==> src/rtl/seq_detect_pkg.sv <==
// Shared definitions for the 1011 sequence detectors.
// Contents:
//   state_t     - 3-bit detector state (IDLE .. SEQ_1011)
//   next_state  - pure next-state function, shared with the single-channel detector
package seq_detect_pkg;

    typedef enum logic [2:0] {
        IDLE     = 3'd0,
        SEQ_1    = 3'd1,
        SEQ_10   = 3'd2,
        SEQ_101  = 3'd3,
        SEQ_1011 = 3'd4
    } state_t;

    // Overlapping 1011 recogniser; unused encodings fall back to IDLE.
    function automatic state_t next_state(input state_t cur, input logic bit_in);
        state_t nxt;
        case (cur)
            IDLE:     nxt = bit_in ? SEQ_1    : IDLE;
            SEQ_1:    nxt = bit_in ? SEQ_1    : SEQ_10;
            SEQ_10:   nxt = bit_in ? SEQ_101  : IDLE;
            SEQ_101:  nxt = bit_in ? SEQ_1011 : SEQ_10;
            SEQ_1011: nxt = bit_in ? SEQ_1    : SEQ_10;
            default:  nxt = IDLE;
        endcase
        return nxt;
    endfunction

endpackage

==> src/rtl/seq_detect_sched_if.sv <==
// Request/detection bus between the serial front-ends and seq_detect_sched.
// Signals:
//   req_valid/req_bit  per-channel pending bit (front-end drives)
//   req_ready          one-hot grant (scheduler drives)
//   ch_clear           per-channel state/counter clear (front-end drives)
//   det_valid/det_ch   registered detection event (scheduler drives)
interface seq_detect_sched_if #(
    parameter int NUM_CH = 4,
    parameter int CH_W   = $clog2(NUM_CH)
);
    logic [NUM_CH-1:0] req_valid;
    logic [NUM_CH-1:0] req_bit;
    logic [NUM_CH-1:0] req_ready;
    logic [NUM_CH-1:0] ch_clear;
    logic              det_valid;
    logic [CH_W-1:0]   det_ch;

    modport master (
        output req_valid, req_bit, ch_clear,
        input  req_ready, det_valid, det_ch
    );

    modport slave (
        input  req_valid, req_bit, ch_clear,
        output req_ready, det_valid, det_ch
    );
endinterface

==> src/rtl/seq_detect_sched_rr_arbiter.sv <==
// Round-robin arbiter: grants the first eligible requester above the last
// granted index, wrapping from N-1 to 0.
// Ports:
//   clk, reset   clock, synchronous active-high reset (pointer -> N-1)
//   eligible     request vector already masked by the caller
//   advance      move the pointer to grant_idx at this edge
//   grant        one-hot grant (combinational)
//   grant_idx    encoded grant index (combinational)
module rr_arbiter #(
    parameter int N  = 4,
    parameter int IW = $clog2(N)
) (
    input  logic          clk,
    input  logic          reset,
    input  logic [N-1:0]  eligible,
    input  logic          advance,
    output logic [N-1:0]  grant,
    output logic [IW-1:0] grant_idx
);

    logic [IW-1:0] ptr_r;
    logic [IW:0]   cand_s;
    logic          found_s;

    // Scan ptr+1 .. ptr+N (modulo N) and take the first eligible requester.
    always_comb begin
        grant     = '0;
        grant_idx = '0;
        found_s   = 1'b0;
        cand_s    = '0;
        for (int k = 1; k <= N; k++) begin
            cand_s = {1'b0, ptr_r} + (IW+1)'(k);
            if (cand_s >= (IW+1)'(N)) begin
                cand_s = cand_s - (IW+1)'(N);
            end else begin
                cand_s = cand_s;
            end
            if (!found_s && eligible[cand_s[IW-1:0]]) begin
                found_s   = 1'b1;
                grant_idx = cand_s[IW-1:0];
            end else begin
                found_s   = found_s;
            end
        end
        grant[grant_idx] = found_s;
    end

    // Pointer register; N-1 after reset so that channel 0 is searched first.
    always_ff @(posedge clk) begin
        if (reset) begin
            ptr_r <= IW'(N - 1);
        end else if (advance) begin
            ptr_r <= grant_idx;
        end else begin
            ptr_r <= ptr_r;
        end
    end

endmodule

==> src/rtl/seq_detect_sched.sv <==
// Time-multiplexed 1011 detector: one next-state engine shared by NUM_CH
// serial channels, with a per-channel state file and saturating hit counters.
// Ports:
//   clk, reset  clock, synchronous active-high reset
//   bus         request/grant/detection interface (slave side)
//   cnt_sel     hit-counter read select
//   cnt_data    combinational read of counter cnt_sel (0 for unused selects)
module seq_detect_sched
    import seq_detect_pkg::*;
#(
    parameter int NUM_CH = 4,
    parameter int CH_W   = $clog2(NUM_CH),
    parameter int CNT_W  = 8
) (
    input  logic                clk,
    input  logic                reset,
    seq_detect_sched_if.slave   bus,
    input  logic [CH_W-1:0]     cnt_sel,
    output logic [CNT_W-1:0]    cnt_data
);

    localparam logic [CNT_W-1:0] CNT_MAX = {CNT_W{1'b1}};

    state_t            state_r [NUM_CH];
    logic [CNT_W-1:0]  cnt_r   [NUM_CH];
    logic              det_valid_r;
    logic [CH_W-1:0]   det_ch_r;

    logic [NUM_CH-1:0] eligible_s;
    logic [NUM_CH-1:0] grant_s;
    logic [CH_W-1:0]   gidx_s;
    logic              xfer_s;
    state_t            nxt_state_s;
    logic              hit_s;

    // Cleared channels sit out this cycle; nothing is granted during reset.
    assign eligible_s = bus.req_valid & ~bus.ch_clear & {NUM_CH{~reset}};
    assign xfer_s     = |grant_s;

    rr_arbiter #(
        .N  (NUM_CH),
        .IW (CH_W)
    ) u_arb (
        .clk       (clk),
        .reset     (reset),
        .eligible  (eligible_s),
        .advance   (xfer_s),
        .grant     (grant_s),
        .grant_idx (gidx_s)
    );

    // Shared engine: next state of the granted channel and its detection flag.
    always_comb begin
        nxt_state_s = next_state(state_r[gidx_s], bus.req_bit[gidx_s]);
        hit_s       = 1'b0;
        if (xfer_s && (nxt_state_s == SEQ_1011)) begin
            hit_s = 1'b1;
        end else begin
            hit_s = 1'b0;
        end
    end

    // State file and counters; a clear overrides any update on that channel.
    always_ff @(posedge clk) begin
        for (int i = 0; i < NUM_CH; i++) begin
            if (reset || bus.ch_clear[i]) begin
                state_r[i] <= IDLE;
                cnt_r[i]   <= '0;
            end else if (grant_s[i]) begin
                state_r[i] <= nxt_state_s;
                if (hit_s && (cnt_r[i] != CNT_MAX)) begin
                    cnt_r[i] <= cnt_r[i] + {{(CNT_W-1){1'b0}}, 1'b1};
                end else begin
                    cnt_r[i] <= cnt_r[i];
                end
            end else begin
                state_r[i] <= state_r[i];
                cnt_r[i]   <= cnt_r[i];
            end
        end
    end

    // Detection event register: one-cycle pulse tagged with the channel.
    always_ff @(posedge clk) begin
        if (reset) begin
            det_valid_r <= 1'b0;
            det_ch_r    <= '0;
        end else begin
            det_valid_r <= hit_s;
            det_ch_r    <= hit_s ? gidx_s : '0;
        end
    end

    // Counter read port; selects beyond NUM_CH-1 return zero.
    always_comb begin
        cnt_data = '0;
        if ({1'b0, cnt_sel} < (CH_W+1)'(NUM_CH)) begin
            cnt_data = cnt_r[cnt_sel];
        end else begin
            cnt_data = '0;
        end
    end

    assign bus.req_ready = grant_s;
    assign bus.det_valid = det_valid_r;
    assign bus.det_ch    = det_ch_r;

endmodule

==> src/flat_wrapper.sv <==
// flat-port wrapper written by rule: the top's interface ports become plain ports
module seq_detect_sched_flat import seq_detect_pkg::*;
#(
    parameter int NUM_CH = 4,
    parameter int CH_W   = $clog2(NUM_CH),
    parameter int CNT_W  = 8
)
  (clk, reset, cnt_sel, cnt_data, bus_req_valid, bus_req_bit, bus_ch_clear, bus_req_ready, bus_det_valid, bus_det_ch);
  seq_detect_sched_if #(.NUM_CH(NUM_CH), .CH_W(CH_W)) bus_i ();
  input  logic clk;
  input  logic reset;
  input  logic [CH_W-1:0] cnt_sel;
  output logic [CNT_W-1:0] cnt_data;
  input wire logic [$bits(bus_i.req_valid)-1:0] bus_req_valid;
  input wire logic [$bits(bus_i.req_bit)-1:0] bus_req_bit;
  input wire logic [$bits(bus_i.ch_clear)-1:0] bus_ch_clear;
  output wire logic [$bits(bus_i.req_ready)-1:0] bus_req_ready;
  output wire logic [$bits(bus_i.det_valid)-1:0] bus_det_valid;
  output wire logic [$bits(bus_i.det_ch)-1:0] bus_det_ch;
  assign bus_i.req_valid = bus_req_valid;
  assign bus_i.req_bit = bus_req_bit;
  assign bus_i.ch_clear = bus_ch_clear;
  assign bus_req_ready = bus_i.req_ready;
  assign bus_det_valid = bus_i.det_valid;
  assign bus_det_ch = bus_i.det_ch;
  seq_detect_sched #(.NUM_CH(NUM_CH), .CH_W(CH_W), .CNT_W(CNT_W)) u_core (.clk(clk), .reset(reset), .bus(bus_i), .cnt_sel(cnt_sel), .cnt_data(cnt_data));
endmodule
==> config.mk <==
export PLATFORM = ihp-sg13g2
export DESIGN_NAME = seq_detect_sched_flat
export DESIGN_NICKNAME = d
export VERILOG_FILES = /design/src/rtl/seq_detect_pkg.sv /design/src/rtl/seq_detect_sched_if.sv /design/src/rtl/seq_detect_sched_rr_arbiter.sv /design/src/rtl/seq_detect_sched.sv /design/src/flat_wrapper.sv
export SDC_FILE = /design/constraint.sdc
export NUM_CORES = 1
export LEC_CHECK = 0
export ABC_AREA = 1
export BUFFER_PORTS_ARGS = -buffer_cell sg13g2_buf_1
export CELL_PAD_IN_SITES_DETAIL_PLACEMENT = 0
export CELL_PAD_IN_SITES_GLOBAL_PLACEMENT = 1
export CORE_UTILIZATION = 46
export DETAILED_ROUTE_END_ITERATION = 10
export GPL_TIMING_DRIVEN = 0
export PLACE_DENSITY_LB_ADDON = 0.1
export SLEW_MARGIN = 20
export SYNTH_ARGS = -nofsm -noshare
export SYNTH_HDL_FRONTEND = slang
export SYNTH_SLANG_ARGS = --single-unit
==> constraint.sdc <==
create_clock -name clk -period 2.26 [get_ports clk]
set_input_delay 0.339 -clock clk [delete_from_list [all_inputs] [get_ports clk]]
set_output_delay 0.339 -clock clk [all_outputs]
set_load 0.1 [all_outputs]
== After elaboration in Yosys (flattened, before gate mapping) ==
Memory sizes are Yosys's and may differ from the RTL's.
Cells that the tools add are included.
Word-level totals
  bits in registers: 5
  latch bits: 0
  RAM bits: 44
  ROM bits: 0
  output and inout bits: 15
  word-level logic and storage cells: 204
  memories: 2
Cells by class
  add/sub/neg operators: 12
  $mul: 0
  divide/modulo/power cells: 0
  magnitude comparators: 10
  eq/ne operators: 13
  shift-type cells: 0
  muxes and demuxes: 114
  bitwise logic cells: 26
  reduce and logical (&&, ||, !) cells: 24
Memory list
  u_core.cnt_r: depth 4, width 8, rd ports 5, clocked after Yosys merged registers in 0, write ports 4, line seq_detect_sched.sv:25  | logic [CNT_W-1:0] cnt_r [NUM_CH];
  u_core.state_r: depth 4, width 3, rd ports 1, clocked after Yosys merged registers in 0, write ports 4, line seq_detect_sched.sv:24  | state_t state_r [NUM_CH];
Operators with widths (number)
  two-way mux 8 bit: 12
  two-way mux 1 bit: 76
  adder 8 x 1 -> 8 bit (second input constant): 4
  inequality test 8 bit (second input constant): 4
  two-way mux 3 bit: 9
  two-way mux 2 bit: 10
  bitwise OR 1 bit: 20
  less-than comparator 2 x 3 -> 1 bit (second input constant): 5
  AND 4 bit: 3
  greater-or-equal comparator 3 bit (second input constant): 4
  case mux 3 bit (4 select lines): 1
  binary-select mux 1 bit (select 2 bit): 5
  logical AND 1 bit: 9
  AND reduction 2 bit: 4
  subtractor 2 x 1 -> 2 bit (second input constant): 4
  adder 2 x 2 -> 3 bit (second input constant): 2
  equality test 3 x 2 -> 1 bit (second input constant): 2
  equality test 3 bit (second input constant): 2
  logical OR 1 bit: 4
  inequality test 0 bit: 4
  NOT 4 bit: 1
  OR reduction 2 bit: 2
  OR reduction 4 bit: 1
  adder 2 x 1 -> 3 bit (second input constant): 1
  other kinds (7): 10

== Depth between registers and ports, before layout ==
Gate-level depths: netlist (run 1).
  depth in word-level cells: 31
  gate-level depth with buffers: 21
  mapped depth without buffers: 20

== Cells and area by module ==
From an unflattened synthesis (run 1), not the netlist that was laid out.
Unflattened totals
  cells, all modules: 439
  area, all modules: 5874.7 µm²
By module, submodules not included
  seq_detect_sched: times used 1, cells each 374, area an instance 5236.1 µm², sequential area each 2302.5 µm²
  rr_arbiter: times used 1, cells each 65, area an instance 638.7 µm², sequential area each 98.0 µm²

== Worst setup path after synthesis (run 1) ==
OpenSTA, ideal clock, no wires.
  path type: input to register
  start: in reset
  end: mem u_core.cnt_r[0][0]
  data arrival time: 2.001 ns
  data required time: 2.132 ns
  setup slack: 0.132 ns
  cell stages on the path: 20
  path buffers: 3
  cell sequence: nor2_2 -> buf_8 -> nand3_1 -> nand3_1 -> nand2_2 -> nand2_2 -> nand2_2 -> nand2_2 -> nand2_2 -> buf_8 -> nor2_2 -> nand2_2 -> nand2_2 -> nor2_2 -> nand2_2 -> nor2_2 -> nand2_2 -> buf_2 -> nand3_1 -> o21ai_1
RTL lines
  start: declaration: line flat_wrapper.sv:11  | input logic reset;
  end: declaration: line seq_detect_sched.sv:25

==> results of run 1 <==
-- tightest hold or removal path, delay by kind of cell, from the launching register on --
family | cells | cell delay, ps
simple gates | 1 | 40
compound gates | 1 | 40
flops | 1 | 180
-- power by group --
group          switching, mW  total [mW]  internal [mW]
clock                  0.208       0.365          0.157
sequential            0.0343        1.31           1.28
combinational          0.765        1.17          0.400
-- area by class of cell --
type	instances	area, sq um
Buffer	10	131
Clock buffer	9	131
Clock inverter	7	38.1
Fill cell	718	5290
Inverter	63	354
Multi-Input combinational cell	319	2830
Sequential cell	49	2400
Tie cell	49	356
Timing Repair Buffer	62	564
-- how the worst max path moves through the flow --
stage,end,slack (ps),cells past startpoint
finish,u_core.cnt_r[0][7]$_SDFFCE_PN0P_,130,24
global route,u_core.cnt_r[1][2]$_SDFFCE_PN0P_,-30,23
CTS,u_core.cnt_r[1][6]$_SDFFCE_PN0P_,2,25
detailed placement,u_core.cnt_r[0][1]$_SDFFCE_PN0P_,-750,25
global placement,u_core.cnt_r[1][1]$_SDFFCE_PN0P_,-250,20
floorplan,u_core.cnt_r[0][0]$_SDFFCE_PN0P_,130,20
-- cell usage in the layout (no fill, tap or decap), types with 4 or more instances in the layout --
cell type | synthesis | layout
a21oi_1 | 25 | 24
nand2_2 | 23 | 26
nand2_1 | 98 | 95
tiehi | 1 | 49
dfrbpq_1 | 49 | 48
nor2b_1 | 4 | 4
xnor2_1 | 7 | 7
buf_1 | 5 | 55
a22oi_1 | 10 | 10
nor2_2 | 9 | 10
buf_8 | 3 | 9
nor3_1 | 12 | 9
inv_1 | 60 | 66
o21ai_1 | 30 | 30
nor2_1 | 34 | 33
buf_2 | 1 | 6
nand3_1 | 56 | 56
buf_4 | 1 | 11
-- kinds of logic (layout without fill, tap and decap cells) --
logic type	Yosys count	after routing	share of synthesized area
and+or+nand+nor	246	246	0.364
buffers and inverters	73	151	0.0844
AOI/OAI and AO/OA	65	65	0.107
DFF	49	49	0.423
xor gates and xnor gates	8	8	0.0205
other	1	49	0.00128
-- flip-flops by register name, summed over array words and instances (netlist names) --
signal and flops:
u_core.bus.det_valid 1, u_core.bus.det_ch 2, u_core.state_r 12, u_core.cnt_r 32, u_core.u_arb.ptr_r 2
-- layer usage --
layer   global-route usage  up-vias  wire length [um]
Metal1                   -     1655                 -
Metal2               0.170     1252              5590
Metal4                   0        0               293
Metal3               0.113       52              4750
Metal5                   0        -                 0
-- metrics by stage --
stage	hold WS (ps)	setup WS, ps	std cells	cell area (sq um)	TNS, ps
6_report	297	129	568	6810	0
5_1_grt	320	-26.6	568	6810	-62.8
4_1_cts	298	2.25	548	6560	0
3_5_place_dp	283	-754	529	6310	-24320
3_3_place_gp	277	-248	518	6230	-6650
2_1_floorplan	266	132	490	6030	0
-- repair_timing --
| item | 4_1_cts | 5_1_grt |
|---|---|---|
| pin swaps | 3 | 12 |
| setup buffers | 3 | 20 |
| gates resized for setup | 17 | 18 |
| endpoints found under the setup margin | 50 | 43 |
==> flow_summary_export.csv, run 1 <==
group,metric,value,unit
die,fp-row-count,29,
worst_setup_path,worst_setup_path_end_kind,"register",
die,taps,0,
worst_setup_path,crit_arrival,2230,ps
worst_setup_path,crit_path_start_kind,"input pin",
clock_network,clock_path_buffers,2,
synth,yosysMostFrequentCell,"nand2_1",
die,start_util,0.469,
synth,ys_seq_area_frac,0.423,
cells_and_area,final_core_util,0.563,
routing,ant_nets,0,
clock_network,clockRootBuffer,"buf_4",
worst_setup_path,cp_top_family,"simple AND/OR/NAND/NOR gates",
clock_network,clk_latency,230,ps
worst_setup_path,critPathSlowestCell,"buf_2",
global_routing,grt_pass1_vias,2877,
routing,num_vias,2959,
worst_setup_path,cp_max_fo,8,
hold_path,hp-start,"u_core.state_r[1][0]$_SDFFCE_PN0P_",
routing,drtIter0Drc,193,
global_routing,grt_max_degree,9,
cells_and_area,drive_above_1_share,0.130,
outcome,status,"finished, final reports clean",
die,die_area,0.0213,sq mm
worst_setup_path,r2r_slack,150,ps
synth,synthCells,442,
sta,finalClockSkew,8.24,ps
flow_run,drv_cap,0,
clock_network,clk_pin_slew_worst_paths,50,ps
power,power_density,418,mW/mm^2
routing,wl_per_cell,18.7,um
routing,drc,0,
die,core-area,0.0121,sq mm
die,pin_count,31,
cells_and_area,diodes,0,
routing,vias_per_cell,5.21,
hold_path,min_delay_path_depth,2,
synth,synth_top_area_share,0.423,
synth,synth.area.top_cells,"dfrbpq_1 (42%), nand2_1 (13%), nand3_1 (8.9%), inv_1 (5.8%), o21ai_1 (4.8%)",
sta,finalSetupViolCount,0,
cells_and_area,syn_to_final_growth,19.9,%
clock_network,postCtsHoldBufs,0,
synth,avgSynthCellArea,12.8,sq um
sta,hold_viol,0,
placement,gp_congestion,0.458,
clock_network,cts_sinks,49,
routing,wirelength,10.6,mm
synth,yosys_warnings,1,
worst_setup_path,path_cells,"buf_4, nor2_2, buf_8, buf_8, nand3_1, nand3_1, nand2_2, buf_1, nand2_1, nand2_1, nand2_1, nand2_2, buf_8, nor3_2, nor2_2, nand2_2, nand2_2, nor2_2, buf_8, buf_1, nand2_2, buf_2, buf_2, o21ai_1",
synth,yosys-top-cells-count,"nand2_1 (98), inv_1 (60), nand3_1 (56), dfrbpq_1 (49), nor2_1 (34)",
global_routing,grt_pass1_wl,17.1,mm
global_routing,antenna_found_initial,0,
hold_path,min_to,"u_core.state_r[1][0]$_SDFFCE_PN0P_",
placement,dp_hpwl,8.28,mm
clock_network,cts_buffers,9,
routing,drt_pass1_iterations,4,
worst_setup_path,critPathMaxStageDelay,120,ps
clock_network,cts_tree,"done",
synth,synth_top_area_cell,"dfrbpq_1",
worst_setup_path,r2r_start,"u_core.u_arb.ptr_r[0]$_SDFFE_PP1P_",
worst_setup_path,startpoint,"reset",
placement,io_buffers,28,
die,fp.dieW,146,um
worst_setup_path,path_class,"input pin to register",
synth,synth_seq_cells,49,
worst_setup_path,required,2360,ps
hold_path,holdCritPathClass,"register to register",
die,die_h,146,um
sta,finalCritPeriodShare,0.943,
global_routing,track_usage,0.0691,
cells_and_area,fin_nets,579,
power,peakVddDrop,13.0,mV
power,p_leak,353,nW
sta,period_needed,2130,ps
synth,synth_ff_type,"dfrbpq_1",
synth,synth_cell_type_count,25,
worst_setup_path,crit_top_cell,"nand2_2",
sta,fmax,469,MHz
worst_setup_path,r2r-end,"u_core.cnt_r[0][7]$_SDFFCE_PN0P_",
worst_setup_path,critPathBufInv,9,
sta,slew_viol_final,0,
sta,tightestPinTransition,427,ps
power,power,2.84,mW
sta,max_slew_margin,0.830,
global_routing,grt_overflow,0,
worst_setup_path,reg2regPathDepth,25,
synth,synth_area,0.00568,sq mm
sta,fanout_violations,0,
clock_network,cts-htree-levels,3,
(Power assumes the default switching activity.)
==> inputs of run 2 (changes only) <==
--- a/config.mk
+++ b/config.mk
@@ -9,11 +9,12 @@
 export BUFFER_PORTS_ARGS = -buffer_cell sg13g2_buf_1
 export CELL_PAD_IN_SITES_DETAIL_PLACEMENT = 0
 export CELL_PAD_IN_SITES_GLOBAL_PLACEMENT = 1
-export CORE_UTILIZATION = 46
+export CORE_UTILIZATION = 47
 export DETAILED_ROUTE_END_ITERATION = 10
 export GPL_TIMING_DRIVEN = 0
 export PLACE_DENSITY_LB_ADDON = 0.1
 export SLEW_MARGIN = 20
 export SYNTH_ARGS = -nofsm -noshare
 export SYNTH_HDL_FRONTEND = slang
+export SYNTH_HIERARCHICAL = 1
 export SYNTH_SLANG_ARGS = --single-unit
==> flow_summary_export.csv, run 2 <==
group,metric,value,unit
global_routing,grt_pass1_wl,20.9,mm
clock_network,clock_path_buffers,2,
synth,synth-compound-area-share,0.0679,
global_routing,track_usage,0.0842,
sta,max_slew_margin,0.829,
flow_run,drv_cap,0,
power,clkPwrFrac,0.103,
power,p_int,2.20,mW
power,power,3.56,mW
sta,period_needed,2260,ps
synth,yosys_warnings,5,
clock_network,cts_buffers,9,
synth,avgSynthCellArea,13.4,sq um
synth,synthCells,439,
power,swShare,0.382,
routing,drc,0,
worst_setup_path,cp_max_fo,8,
die,taps,0,
synth,synth_cell_type_count,28,
synth,synth_top_area_cell,"dfrbpq_1",
power,peakVddDrop,8.56,mV
power,power_density,459,mW/mm^2
clock_network,cts-htree-levels,3,
clock_network,clk_pin_slew_worst_paths,50,ps
power,power_frac_comb,0.540,
worst_setup_path,cp_top_family,"simple AND/OR/NAND/NOR gates",
worst_setup_path,worst_setup_path_end_kind,"register",
sta,fmax,442,MHz
die,fp.dieW,147,um
global_routing,grt_max_degree,9,
placement,dp_hpwl,9.04,mm
synth,ys_seq_area_frac,0.409,
synth,synth_xor_area_frac,0.0568,
die,fp-row-count,29,
routing,wl_per_cell,21.0,um
worst_setup_path,crit_top_cell,"nand2_2",
cells_and_area,top_regs,"u_core/cnt_r (32), u_core/state_r (12)",
routing,vias_per_cell,5.36,
placement,io_buffers,28,
cells_and_area,fin_nets,633,
sta,hold_viol,0,
die,die_h,147,um
die,die_area,0.0216,sq mm
synth,synth_top_area_share,0.409,
worst_setup_path,critPathBufInv,10,
power,p_leak,315,nW
hold_path,holdCritPathClass,"input pin to register",
routing,wl_metal4,496,um
routing,num_vias,3335,
synth,synth_ff_type,"dfrbpq_1",
sta,rsz0062_at_grt,"true",
cells_and_area,diodes,0,
outcome,status,"complete, but fails checks",
cells_and_area,fin_cells,622,
clock_network,cts_sinks,49,
routing,ant_nets,0,
sta,finalClockSkew,11.5,ps
synth,synth_area,0.00588,sq mm
sta,fanout_violations,0,
placement,gp_congestion,0.489,
power,netSwitchingPower,1.36,mW
placement,dpl.cell_count,527,
die,start_util,0.481,
sta,tightestPinTransition,428,ps
power,p_seq_frac,0.356,
cells_and_area,largest_reg_flops,32,
synth,synth_seq_cells,49,
die,core-area,0.0122,sq mm
synth,synth_comb_area_leader,"simple AND/OR/NAND/NOR gates",
routing,wl_metal2,7.27,mm
clock_network,clk_latency,240,ps
routing,drtIter0Drc,144,
placement,pre_cts_ws,-1530,ps
worst_setup_path,crit_arrival,2380,ps
cells_and_area,layout_common_cells,"buf_1 (108), nand2_1 (96), nand3_1 (56)",
synth,yosys-top-cells-count,"nand2_1 (120), nand3_1 (56), dfrbpq_1 (49), inv_1 (34), nor2_1 (26)",
placement,postPlaceCellArea,0.00656,sq mm
cells_and_area,drive_above_1_share,0.193,
cells_and_area,final_common_cell,"buf_1",
routing,wl_metal3,5.27,mm
die,pin_count,31,
synth,synth.area.top_cells,"dfrbpq_1 (41%), nand2_1 (15%), nand3_1 (8.6%), nand2_2 (3.9%), nor2_1 (3.2%)",
cells_and_area,top_register,"u_core/cnt_r",
synth,synth_mux_area_frac,0,
sta,slew_viol_final,0,
routing,wirelength,13.0,mm
synth,yosysMostFrequentCell,"nand2_1",
clock_network,postCtsHoldBufs,0,
sta,finalSetupViolCount,1,
cells_and_area,final_cell_area,0.00775,sq mm
outcome,violations,"setup timing",
worst_setup_path,critPathSlowestCell,"nor3_2",
global_routing,grt_pass1_vias,3379,
cells_and_area,syn_to_final_growth,32.0,%
worst_setup_path,required,2370,ps
clock_network,cts_tree,"done",
worst_setup_path,crit_path_start_kind,"input pin",
sta,finalCritPeriodShare,1.00,
clock_network,clockRootBuffer,"buf_4",
sta,fin_ws,-3.45,ps
global_routing,grt_overflow,0,
routing,drt_pass1_iterations,4,
synth,yosys.area_share.simple,0.402,
worst_setup_path,critPathMaxStageDelay,190,ps
global_routing,antenna_found_initial,0,
worst_setup_path,path_class,"input pin to register",
run 2: through the flow:
step           TNS [ps]  hold slack [ps]   util
6_report          -3.45              279  0.635
5_1_grt           -3550              277  0.635
2_1_floorplan         0              271      -
3_3_place_gp     -32490              283  0.530
3_5_place_dp     -67150              289  0.537
4_1_cts               0              286  0.610
run 2: repair_timing:
action / 4_1_cts / 5_1_grt
resized for setup: 41 / 40
endpoints found under the setup margin: 53 / 48
pin swaps: 12 / 39
setup buffers: 78 / 25
run 2: area by class of cell:
class / instances / area [sq um]
Sequential cell: 49 / 2400
Clock buffer: 9 / 131
Timing Repair Buffer: 121 / 1190
Tie cell: 49 / 356
Inverter: 37 / 267
Multi-Input combinational cell: 341 / 3260
Buffer: 9 / 120
Clock inverter: 7 / 38.1
Fill cell: 673 / 4450
run 2: worst paths after layout:
kind	from	end	slack, ps	depth (start not counted)
setup / recovery	reset	u_core/cnt_r[2][6]$_SDFFCE_PN0P_	-3	28
setup reg to reg	u_core/u_arb/ptr_r[0]$_SDFFE_PP1P_	u_core/cnt_r[2][6]$_SDFFCE_PN0P_	70	22
hold reg to reg	u_core/state_r[1][2]$_SDFFCE_PN0P_	u_core/state_r[1][2]$_SDFFCE_PN0P_	300	2
hold / removal	reset	u_core/u_arb/ptr_r[1]$_SDFFE_PP1P_	280	3
run 2: power by group through the flow:
stage / sequential [mW] / combinational [mW] / clock, mW
floorplan: 1.29 / 1.02 / 0
global placement: 1.28 / 1.24 / 0
detailed placement: 1.28 / 1.30 / 0
CTS: 1.26 / 1.69 / 0.377
global route: 1.27 / 2.09 / 0.410
finish: 1.27 / 1.92 / 0.368
run 2: metal layers:
| metal | GRT usage | vias up | part of all wire |
|---|---|---|---|
| Metal1 | - | 1784 | - |
| Metal5 | 0 | - | 0 |
| Metal3 | 0.124 | 83 | 0.40 |
| Metal2 | 0.218 | 1468 | 0.56 |
| Metal4 | 0.00708 | 0 | 0.038 |
run 2: cells by family (layout without fill, tap and decap cells):
group / count (synthesis) / after routing
AND/OR/NAND/NOR: 276 / 276
flip-flops: 49 / 49
buffers and inverters: 47 / 183
AO/OA/AOI/OAI: 42 / 42
XOR/XNOR: 23 / 23
other: 2 / 49
run 2: tightest hold or removal path, stage by stage:
cell	delay (ps)
buf_16	60
a21oi_1	30
nand2_1	30
==> inputs of run 3 (changes only) <==
--- a/config.mk
+++ b/config.mk
@@ -8,11 +8,13 @@
 export ABC_AREA = 1
 export BUFFER_PORTS_ARGS = -buffer_cell sg13g2_buf_1
 export CELL_PAD_IN_SITES_DETAIL_PLACEMENT = 0
-export CELL_PAD_IN_SITES_GLOBAL_PLACEMENT = 1
-export CORE_UTILIZATION = 47
+export CELL_PAD_IN_SITES_GLOBAL_PLACEMENT = 2
+export CORE_ASPECT_RATIO = 0.75
+export CORE_UTILIZATION = 38
 export DETAILED_ROUTE_END_ITERATION = 10
 export GPL_TIMING_DRIVEN = 0
 export PLACE_DENSITY_LB_ADDON = 0.1
+export SETUP_SLACK_MARGIN = 0.3
 export SLEW_MARGIN = 20
 export SYNTH_ARGS = -nofsm -noshare
 export SYNTH_HDL_FRONTEND = slang
==> flow_summary_export.csv, run 3 (synthesis results as in run 2) <==
group,metric,value,unit
worst_setup_path,required,2320,ps
die,fp-row-count,28,
hold_path,holdCritPathClass,"register to register",
die,taps,0,
worst_setup_path,crit_arrival,3000,ps
sta,fmax,339,MHz
cells_and_area,top_register,"u_core/cnt_r",
global_routing,grt_pass1_vias,3521,
clock_network,clock_path_buffers,2,
cells_and_area,largest_reg_flops,32,
clock_network,cts_buffers,9,
clock_network,clk_latency,170,ps
global_routing,grt_max_degree,9,
global_routing,track_usage,0.0772,
placement,io_buffers,28,
cells_and_area,multi_input_area,0.00332,sq mm
clock_network,clk_pin_slew_worst_paths,30,ps
routing,drtIter0Drc,238,
cells_and_area,final_core_util,0.587,
worst_setup_path,critPathMaxStageDelay,90,ps
worst_setup_path,crit_top_cell,"buf_1",
die,die_h,143,um
sta,finalSetupViolCount,53,
flow_run,drv_cap,0,
power,netSwitchingPower,1.63,mW
global_routing,grt_overflow,0,
sta,whs,298,ps
clock_network,postCtsHoldBufs,0,
global_routing,grt_pass1_wl,22.3,mm
cells_and_area,final_cell_area,0.00889,sq mm
clock_network,cts_tree,"done",
power,p_leak,451,nW
sta,rsz0062_at_grt,"true",
die,die_area,0.0255,sq mm
worst_setup_path,crit_path_start_kind,"input pin",
power,swShare,0.372,
power,power_frac_comb,0.587,
power,p_seq_frac,0.290,
clock_network,cts-htree-levels,3,
outcome,violations,"setup timing",
clock_network,cts_sinks,49,
sta,tightestPinTransition,431,ps
cells_and_area,top_regs,"u_core/cnt_r (32), u_core/state_r (12)",
sta,finalCritPeriodShare,1.30,
cells_and_area,layout_common_cells,"buf_1 (169), nand2_1 (89), nand3_1 (56)",
outcome,status,"complete, but fails checks",
clock_network,clockRootBuffer,"buf_8",
worst_setup_path,cp_top_family,"buffers and inverters",
sta,fin_ws,-687,ps
placement,dpl.cell_count,527,
sta,finalClockSkew,2.36,ps
worst_setup_path,cp_max_fo,3,
routing,drc,0,
power,clkPwrFrac,0.123,
die,core-area,0.0151,sq mm
cells_and_area,fin_nets,727,
routing,wl_per_cell,21.2,um
routing,drt_pass1_iterations,4,
global_routing,antenna_found_initial,0,
routing,wirelength,15.1,mm
sta,max_slew_margin,0.828,
sta,hold_viol,0,
sta,slew_viol_final,0,
placement,postPlaceCellArea,0.00661,sq mm
routing,vias_per_cell,5.23,
cells_and_area,diodes,0,
placement,dp_hpwl,9.36,mm
power,peakVddDrop,10.9,mV
cells_and_area,syn_to_final_growth,51.4,%
power,power_density,494,mW/mm^2
sta,fanout_violations,0,
die,fp.dieW,179,um
worst_setup_path,critPathBufInv,35,
routing,ant_nets,0,
worst_setup_path,worst_setup_path_end_kind,"register",
die,start_util,0.388,
cells_and_area,fin_cells,716,
routing,num_vias,3743,
sta,period_needed,2950,ps
power,p_int,2.76,mW
cells_and_area,final_common_cell,"buf_1",
cells_and_area,drive_above_1_share,0.243,
cells_and_area,num-fill-cells,827,
worst_setup_path,path_class,"input pin to register",
die,pin_count,31,
placement,gp_congestion,0.455,
cells_and_area,ff_latch_area,0.00240,sq mm
worst_setup_path,critPathSlowestCell,"buf_2",
==> run 3: cell types whose count changed in the layout (fill, tap and decap cells not counted), moves of 7 or more <==
cell | before | now
buf_8 | 9 | 26
buf_1 | 108 | 169
buf_2 | 6 | 28
nand2_1 | 96 | 89
nand2_2 | 45 | 52
buf_4 | 11 | 2
==> run 3: worst paths after layout <==
path	endpoint	depth (start not counted)	start	slack, ps
max	u_core/cnt_r[2][0]$_SDFFCE_PN0P_	38	reset	-690
min	u_core/state_r[1][0]$_SDFFCE_PN0P_	2	u_core/state_r[1][0]$_SDFFCE_PN0P_	300
max reg2reg	u_core/u_arb/ptr_r[0]$_SDFFE_PP1P_	27	u_core/u_arb/ptr_r[0]$_SDFFE_PP1P_	-250
min reg2reg	u_core/state_r[1][0]$_SDFFCE_PN0P_	2	u_core/state_r[1][0]$_SDFFCE_PN0P_	300
==> run 3: layout make-up <==
type	instances	share of cell area
tie cells	49	0.0400
clock inverters	7	0.00428
plain buffers	10	0.0186
clock buffers	9	0.0239
repair buffers	214	0.237
flip-flops and latches	49	0.270
multi-input cells	341	0.374
inverters	37	0.0326
==> run 3: worst reg2reg max path, delay by kind of cell, from the launching register on <==
family          cells  stage delay [ps]
buf+inv            20             1600
simple gates        5              290
flops               1              210
xor+xnor            1              200
compound gates      1              100
==> run 3: repair_timing <==
item                                    4_1_cts  5_1_grt
gates resized for setup                      77       57
pin swaps                                    49       42
endpoints found under the setup margin       53       53
endpoints found under the hold margin         0        0
setup buffers                               106       67
==> run 3: per-layer routing <==
layer   up-vias  GRT usage  wire (um)
Metal1     1967          -          -
Metal2     1665      0.185       7900
Metal3      111      0.126       6580
Metal4        0    0.00470        671
Metal5        -          0          0
==> run 3: power by group through the flow <==
stage	registers (mW)	logic (mW)	clock network, mW
2_1_floorplan	1.29	1.04	0
3_3_place_gp	1.29	1.30	0
3_5_place_dp	1.29	1.34	0
4_1_cts	1.27	2.04	0.554
5_1_grt	1.28	2.76	0.586
6_report	1.27	2.58	0.541
==> run 3: metrics by stage <==
step           worst slack [ps]  power (mW)  setup TNS (ps)
2_1_floorplan              48.3        2.33               0
3_3_place_gp               -836        2.59          -34990
3_5_place_dp              -1490        2.62          -66790
4_1_cts                    -162        3.87           -2780
5_1_grt                    -807        4.63          -20900
6_report                   -687        4.39          -13510
